===== config.mk =====
export PLATFORM = asap7
export DESIGN_NAME = spi_slave_regfile_flat
export DESIGN_NICKNAME = d
export VERILOG_FILES = /design/src/rtl/spi_slave_regfile_if.sv /design/src/rtl/spi_slave_regfile.sv /design/src/flat_wrapper.sv
export SDC_FILE = /design/constraint.sdc
export NUM_CORES = 2
export LEC_CHECK = 0
export ABC_CLOCK_PERIOD_IN_PS = 460
export BUFFER_PORTS_ARGS = -buffer_cell BUFx2_ASAP7_75t_R
export CAP_MARGIN = 20
export CORE_UTILIZATION = 60
export CORNER = TC
export DETAILED_ROUTE_END_ITERATION = 8
export GPL_TIMING_DRIVEN = 1
export HOLD_SLACK_MARGIN = 2.0
export PLACE_DENSITY = 0.78
export SYNTH_ARGS = -nofsm -noshare
export SYNTH_HDL_FRONTEND = slang
export SYNTH_SLANG_ARGS = --single-unit

===== constraint.sdc =====
# times in ps, capacitances in fF
create_clock -name pclk_i -period 460 [get_ports pclk_i]
set_input_delay 92 -clock pclk_i [delete_from_list [all_inputs] [get_ports pclk_i]]
set_output_delay 92 -clock pclk_i [all_outputs]
set_load 5 [all_outputs]

===== src/rtl/spi_slave_regfile_if.sv =====
// SPI pin bundle between a mode-0 controller (master) and the register-file target (slave).
interface spi_slave_regfile_if;
    logic       sclk_i;
    logic       mosi_i;
    logic [3:0] cs_i;
    logic       miso_o;
    logic       miso_oe_o;

    modport master (
        output sclk_i,
        output mosi_i,
        output cs_i,
        input  miso_o,
        input  miso_oe_o
    );

    modport slave (
        input  sclk_i,
        input  mosi_i,
        input  cs_i,
        output miso_o,
        output miso_oe_o
    );
endinterface


===== src/rtl/spi_slave_regfile.sv =====
// SPI mode-0 target: 16-bit frames (command/address byte + data byte) into a byte register file.
// Optional burst mode (address auto-increment across data bytes) is enabled by SPI_SLV_AUTOINC_EN.
module spi_slave_regfile #(
    parameter int DEPTH  = 128,
    parameter int CS_IDX = 0
) (
    input  logic               pclk_i,
    input  logic               prst_i,
    spi_slave_regfile_if.slave spi,
    output logic               wr_valid_o,
    output logic [6:0]         wr_addr_o,
    output logic [7:0]         wr_data_o,
    output logic               frame_err_o
);

    localparam int AW = (DEPTH > 1) ? $clog2(DEPTH) : 1;

`ifdef SPI_SLV_AUTOINC_EN
    localparam bit AUTOINC = 1'b1;
`else
    localparam bit AUTOINC = 1'b0;
`endif

    typedef enum logic [1:0] {
        IDLE,
        CMD,
        DATA
    } state_t;

    state_t state, state_d;

    logic [1:0]    sclk_sync, mosi_sync, cs_sync;
    logic          sclk_prev, cs_prev, mosi_q;
    logic          sclk_rise, sclk_fall, cs_rise, cs_fall;

    logic [2:0]    bit_cnt;
    logic [6:0]    shift_in;
    logic [6:0]    shift_out;
    logic          is_write;
    logic          byte_seen;
    logic          load_pending;
    logic [AW-1:0] addr;
    logic          miso_q, miso_oe_q;
    logic [7:0]    mem [DEPTH];

    logic [7:0]    in_byte;
    logic          shift_rise, shift_fall, cmd_done, data_done, abort;
    logic          cs_unused;

    assign cs_unused     = ^spi.cs_i;
    assign spi.miso_o    = miso_q;
    assign spi.miso_oe_o = miso_oe_q;

    // Pins are resynchronised, then edges become registered one-cycle strobes (3 cycles pin-to-strobe).
    always_ff @(posedge pclk_i or negedge prst_i) begin
        if (!prst_i) begin
            sclk_sync <= '0;
            mosi_sync <= '0;
            cs_sync   <= '0;
            sclk_prev <= 1'b0;
            cs_prev   <= 1'b0;
            mosi_q    <= 1'b0;
            sclk_rise <= 1'b0;
            sclk_fall <= 1'b0;
            cs_rise   <= 1'b0;
            cs_fall   <= 1'b0;
        end else begin
            sclk_sync <= {sclk_sync[0], spi.sclk_i};
            mosi_sync <= {mosi_sync[0], spi.mosi_i};
            cs_sync   <= {cs_sync[0], spi.cs_i[CS_IDX]};
            sclk_prev <= sclk_sync[1];
            cs_prev   <= cs_sync[1];
            mosi_q    <= mosi_sync[1];
            sclk_rise <= sclk_sync[1] & ~sclk_prev;
            sclk_fall <= ~sclk_sync[1] & sclk_prev;
            cs_rise   <= cs_sync[1] & ~cs_prev;
            cs_fall   <= ~cs_sync[1] & cs_prev;
        end
    end

    always_ff @(posedge pclk_i or negedge prst_i) begin
        if (!prst_i) begin
            state <= IDLE;
        end else begin
            state <= state_d;
        end
    end

    // A deselect always wins, even against an SCLK rise in the same cycle.
    always_comb begin
        state_d = state;
        if (cs_rise) begin
            state_d = IDLE;
        end else begin
            case (state)
                IDLE:    if (cs_fall)   state_d = CMD;
                CMD:     if (cmd_done)  state_d = DATA;
                DATA:    if (data_done) state_d = AUTOINC ? DATA : CMD;
                default: state_d = IDLE;
            endcase
        end
    end

    always_comb begin
        in_byte    = {shift_in, mosi_q};
        shift_rise = sclk_rise && !cs_rise && (state != IDLE);
        shift_fall = sclk_fall && !cs_rise && (state == DATA) && (bit_cnt != 3'd0) && !is_write;
        cmd_done   = shift_rise && (state == CMD)  && (bit_cnt == 3'd7);
        data_done  = shift_rise && (state == DATA) && (bit_cnt == 3'd7);
        abort      = cs_rise && (state != IDLE) &&
                     ((bit_cnt != 3'd0) || ((state == DATA) && !byte_seen));
    end

    // Read data is fetched the cycle after the address is known, so later assignments here win.
    always_ff @(posedge pclk_i or negedge prst_i) begin
        if (!prst_i) begin
            bit_cnt      <= '0;
            shift_in     <= '0;
            shift_out    <= '0;
            is_write     <= 1'b0;
            byte_seen    <= 1'b0;
            load_pending <= 1'b0;
            addr         <= '0;
            miso_q       <= 1'b0;
            miso_oe_q    <= 1'b0;
            wr_valid_o   <= 1'b0;
            wr_addr_o    <= '0;
            wr_data_o    <= '0;
            frame_err_o  <= 1'b0;
            for (int i = 0; i < DEPTH; i++) begin
                mem[i] <= '0;
            end
        end else begin
            wr_valid_o  <= 1'b0;
            frame_err_o <= 1'b0;
            if (cs_rise) begin
                miso_oe_q    <= 1'b0;
                miso_q       <= 1'b0;
                bit_cnt      <= '0;
                load_pending <= 1'b0;
                frame_err_o  <= abort;
            end else begin
                if ((state == IDLE) && cs_fall) begin
                    bit_cnt   <= '0;
                    miso_oe_q <= 1'b1;
                    miso_q    <= 1'b0;
                end
                if (load_pending) begin
                    shift_out    <= mem[addr][6:0];
                    miso_q       <= mem[addr][7];
                    load_pending <= 1'b0;
                end else if (shift_fall) begin
                    shift_out <= {shift_out[5:0], 1'b0};
                    miso_q    <= shift_out[6];
                end
                if (shift_rise) begin
                    shift_in <= in_byte[6:0];
                    bit_cnt  <= bit_cnt + 3'd1;
                end
                if (cmd_done) begin
                    is_write     <= in_byte[7];
                    addr         <= in_byte[AW-1:0];
                    byte_seen    <= 1'b0;
                    load_pending <= !in_byte[7];
                end
                if (data_done) begin
                    byte_seen <= 1'b1;
                    miso_q    <= 1'b0;
                    if (is_write) begin
                        mem[addr]  <= in_byte;
                        wr_valid_o <= 1'b1;
                        wr_addr_o  <= 7'(addr);
                        wr_data_o  <= in_byte;
                    end
                    if (AUTOINC) begin
                        addr         <= addr + AW'(1);
                        load_pending <= !is_write;
                    end
                end
            end
        end
    end

endmodule


===== src/flat_wrapper.sv =====
// flat-port wrapper written by rule: the top's interface ports become plain ports
module spi_slave_regfile_flat 
#(
    parameter int DEPTH  = 128,
    parameter int CS_IDX = 0
)
  (pclk_i, prst_i, wr_valid_o, wr_addr_o, wr_data_o, frame_err_o, spi_sclk_i, spi_mosi_i, spi_cs_i, spi_miso_o, spi_miso_oe_o);
  spi_slave_regfile_if spi_i ();
  input  logic pclk_i;
  input  logic prst_i;
  output logic wr_valid_o;
  output logic [6:0] wr_addr_o;
  output logic [7:0] wr_data_o;
  output logic frame_err_o;
  input wire logic [$bits(spi_i.sclk_i)-1:0] spi_sclk_i;
  input wire logic [$bits(spi_i.mosi_i)-1:0] spi_mosi_i;
  input wire logic [$bits(spi_i.cs_i)-1:0] spi_cs_i;
  output wire logic [$bits(spi_i.miso_o)-1:0] spi_miso_o;
  output wire logic [$bits(spi_i.miso_oe_o)-1:0] spi_miso_oe_o;
  assign spi_i.sclk_i = spi_sclk_i;
  assign spi_i.mosi_i = spi_mosi_i;
  assign spi_i.cs_i = spi_cs_i;
  assign spi_miso_o = spi_i.miso_o;
  assign spi_miso_oe_o = spi_i.miso_oe_o;
  spi_slave_regfile #(.DEPTH(DEPTH), .CS_IDX(CS_IDX)) u_core (.pclk_i(pclk_i), .prst_i(prst_i), .spi(spi_i), .wr_valid_o(wr_valid_o), .wr_addr_o(wr_addr_o), .wr_data_o(wr_data_o), .frame_err_o(frame_err_o));
endmodule

==> impl_metrics.toml <==
[run_status]
status = "finished, violations left"
violations = "setup timing"

[sta]
finalCritPeriodShare = 1.03
slew_headroom = 0.0680
skew_ps = 16.7
fin_hold_ws_ps = 11.8
setup_viol = 3
hold_violations = 0
slew_viol_final = 0
tightestPinTransition_ps = 298
max_freq_mhz = 2120
period_minus_slack_ps = 472
fin_ws_ps = -11.8

[worst_setup_path]
rr_worst_depth = 9
critPathKind = "register to register"
critPathLaunch = "u_core.addr[2]"
critPathLaunchType = "register"
end_kind = "register"
reg2reg_slack_ps = -12
cp_max_fo = 33
cp_data_arrival_time_ps = 574
reg2reg_to = "u_core.spi.miso_o"
critPathCapture = "u_core.spi.miso_o"
cp_data_required_time_ps = 562
r2r-start = "u_core.addr[2]"

[route]
first_pass_iters = 6
vias_per_cell = 8.63
num_vias = 52900
wl_m3_um = 9730
drt_iter0_markers = 1414
antenna_left = 0
drc_errors = 0
wl_per_cell_um = 3.11
wl_m4_um = 2820
wirelength_m2_um = 6100
routed_wl_um = 19100

[global_routing]
m2_usage = 0.378
use_m3 = 0.318
grt_pass1_wl_um = 28300
grt_max_degree = 122
grt_overflow = 0
grtUsagem4 = 0.0313
grt_usage = 0.153
grt_busiest_layer = "M2"
grt_pass1_vias = 45200

[power]
internal_power_mw = 2.68
comb_power_share = 0.128
p_clk_frac = 0.499
p_leak_nw = 726
power_mw = 4.16
power.net_switching_mw = 1.48
ir_drop_uv = 3490
seqPwrFrac = 0.373
switching_share = 0.356
power_density_nw_per_um2 = 4780

[synthesis]
synth_area_leaders = "DFFASRHQNx1 51%, AOI21x1 15%, AND2x2 11%, OAI22x1 4.5%, BUFx2 3.1%"
synth.top_cell.area_share = 0.515
synthArstFlopShare = 1.00
ys_warn_count = 1
syn-cell-area_um2 = 799
yosysMostFrequentCell = "DFFASRHQNx1"
synth_cells = 4820
synthDistinctLibCells = 40
synth.largest_area_cell = "DFFASRHQNx1"
dominantRegCellSynth = "DFFASRHQNx1"
avgSynthCellArea_um2 = 0.166
synth_seq_cells = 1085
synth_common_cells = "1085 x DFFASRHQNx1, 1050 x AOI21x1, 1038 x AND2x2, 345 x BUFx2, 246 x OAI22x1"
yosysSeqAreaShare = 0.515

[cts]
cts_root_buf = "BUFx8"
htree_levels = 2
clk_path_buf_depth = 3
clkLatencyLatePin_ps = 117
cts_tree = "built"
path_clk_slew_ps = 20
clock_sinks = 1085
cts_buffers = 57

[finish]
nets = 5749
utilization = 0.660
drive_gt1_frac = 0.320
area_growth_pct = 8.92
instances_no_fill = 6124
fillers = 6517
antennaDiodeCount = 0

[placed_design]
place_inst = 6005
port_buffers = 23
dpl.hpwl_um = 12700
place.gp.congestion = 0.605

[floorplanning]
start_util = 0.606
die_h_um = 38.5
die_w_um = 38.5
core_um2 = 1320
rows = 134
fp.dieArea_um2 = 1480
pin_count = 27

[job]
drv_cap = 0

[hold_path]
hold_path_class = "primary input to register"
-- layout make-up --
type	count	area [um2]	share of cell area
Inverter	51	2.26	0.00260
Clock inverter	11	0.991	0.00114
Tie cell	1085	47.5	0.0545
Multi-Input combinational cell	3247	350	0.402
Clock buffer	95	24.0	0.0276
Sequential cell	1085	411	0.472
Tap cell	336	9.80	0.0113
Timing Repair Buffer	214	24.6	0.0283
-- per-layer routing --
| layer | vias to the layer above | share of wire |
|---|---|---|
| M6 | 2 | 0.00026 |
| M2 | 30600 | 0.32 |
| M1 | 17500 | - |
| M5 | 12 | 0.022 |
| M3 | 4510 | 0.51 |
| M7 | - | 0 |
| M4 | 311 | 0.15 |
-- power by group through the flow --
stage	sequential [mW]	clock [mW]	combinational, mW
final	1.55	2.08	0.534
after global routing	1.55	2.15	0.558
after CTS	1.56	2.07	0.527
after detailed placement	1.60	0	0.525
after global placement	1.60	0	0.522
after floorplan	1.58	0	0.359
-- through the flow --
step | TNS [ps] | cell area (um2) | worst slack (ps)
floorplan | 0 | 847 | 76.9
global placement | 0 | 844 | 11.1
detailed placement | 0 | 844 | 8.52
CTS | 0 | 870 | 0.400
global route | -35.6 | 871 | -9.95
finish | -16.1 | 871 | -11.8
-- worst max-delay path, cell delays in order (launching register included) --
cell and delay [ps]:
DFFASRHQNx1 81, INVx2 35, OR3x1 39, BUFx10 36, OAI22x1 24, OR4x1 52
AO222x2 45, OR3x1 44, AO21x1 28, OA211x2 35
-- state kept, by name, summed over array words and instances (netlist names), 2 cells and up --
register          cells
u_core.mem         1024
u_core.wr_data_o      8
u_core.addr           7
u_core.shift_in       7
u_core.shift_out      7
u_core.wr_addr_o      7
u_core.bit_cnt        3
u_core.cs_sync        2
u_core.mosi_sync      2
u_core.sclk_sync      2
u_core.state          2
-- worst min path at each step --
stage | start | end | cells past startpoint
after floorplan | u_core.cs_sync[0] | u_core.cs_sync[1] | 1
after global placement | u_core.mosi_sync[0] | u_core.mosi_sync[1] | 1
after detailed placement | u_core.mosi_sync[0] | u_core.mosi_sync[1] | 1
after CTS | spi_cs_i[0] | u_core.cs_sync[0] | 3
after global routing | spi_cs_i[0] | u_core.cs_sync[0] | 3
final | spi_sclk_i | u_core.sclk_sync[0] | 3
-- cell families after synthesis --
group / share of synthesized area
flops: 0.515
compound gates: 0.261
simple gates: 0.177
buf+inv: 0.0474
other cells: 0.0000547
-- placed cells by master, fill, tap and decap left out, drive strengths merged, types with 66 or more instances in the layout --
master,synthesis,layout
OA22,169,169
OR2,166,166
BUF,436,309
NOR2,139,139
OR4,66,66
AOI21,1050,1050
AND2,1038,1038
OAI22,246,246
TIEHI,1,1085
DFFASRHQN,1085,1085
-- what timing repair did --
action | 4_1_cts | 5_1_grt
endpoints found under the setup margin | 65 | 78
hold buffers | 9 | 0
setup buffers | 0 | 4
resized for setup | 2 | 9
pin swaps | 0 | 3
endpoints found under the hold margin | 26 | 0
Power figures use the tool's default switching activity.
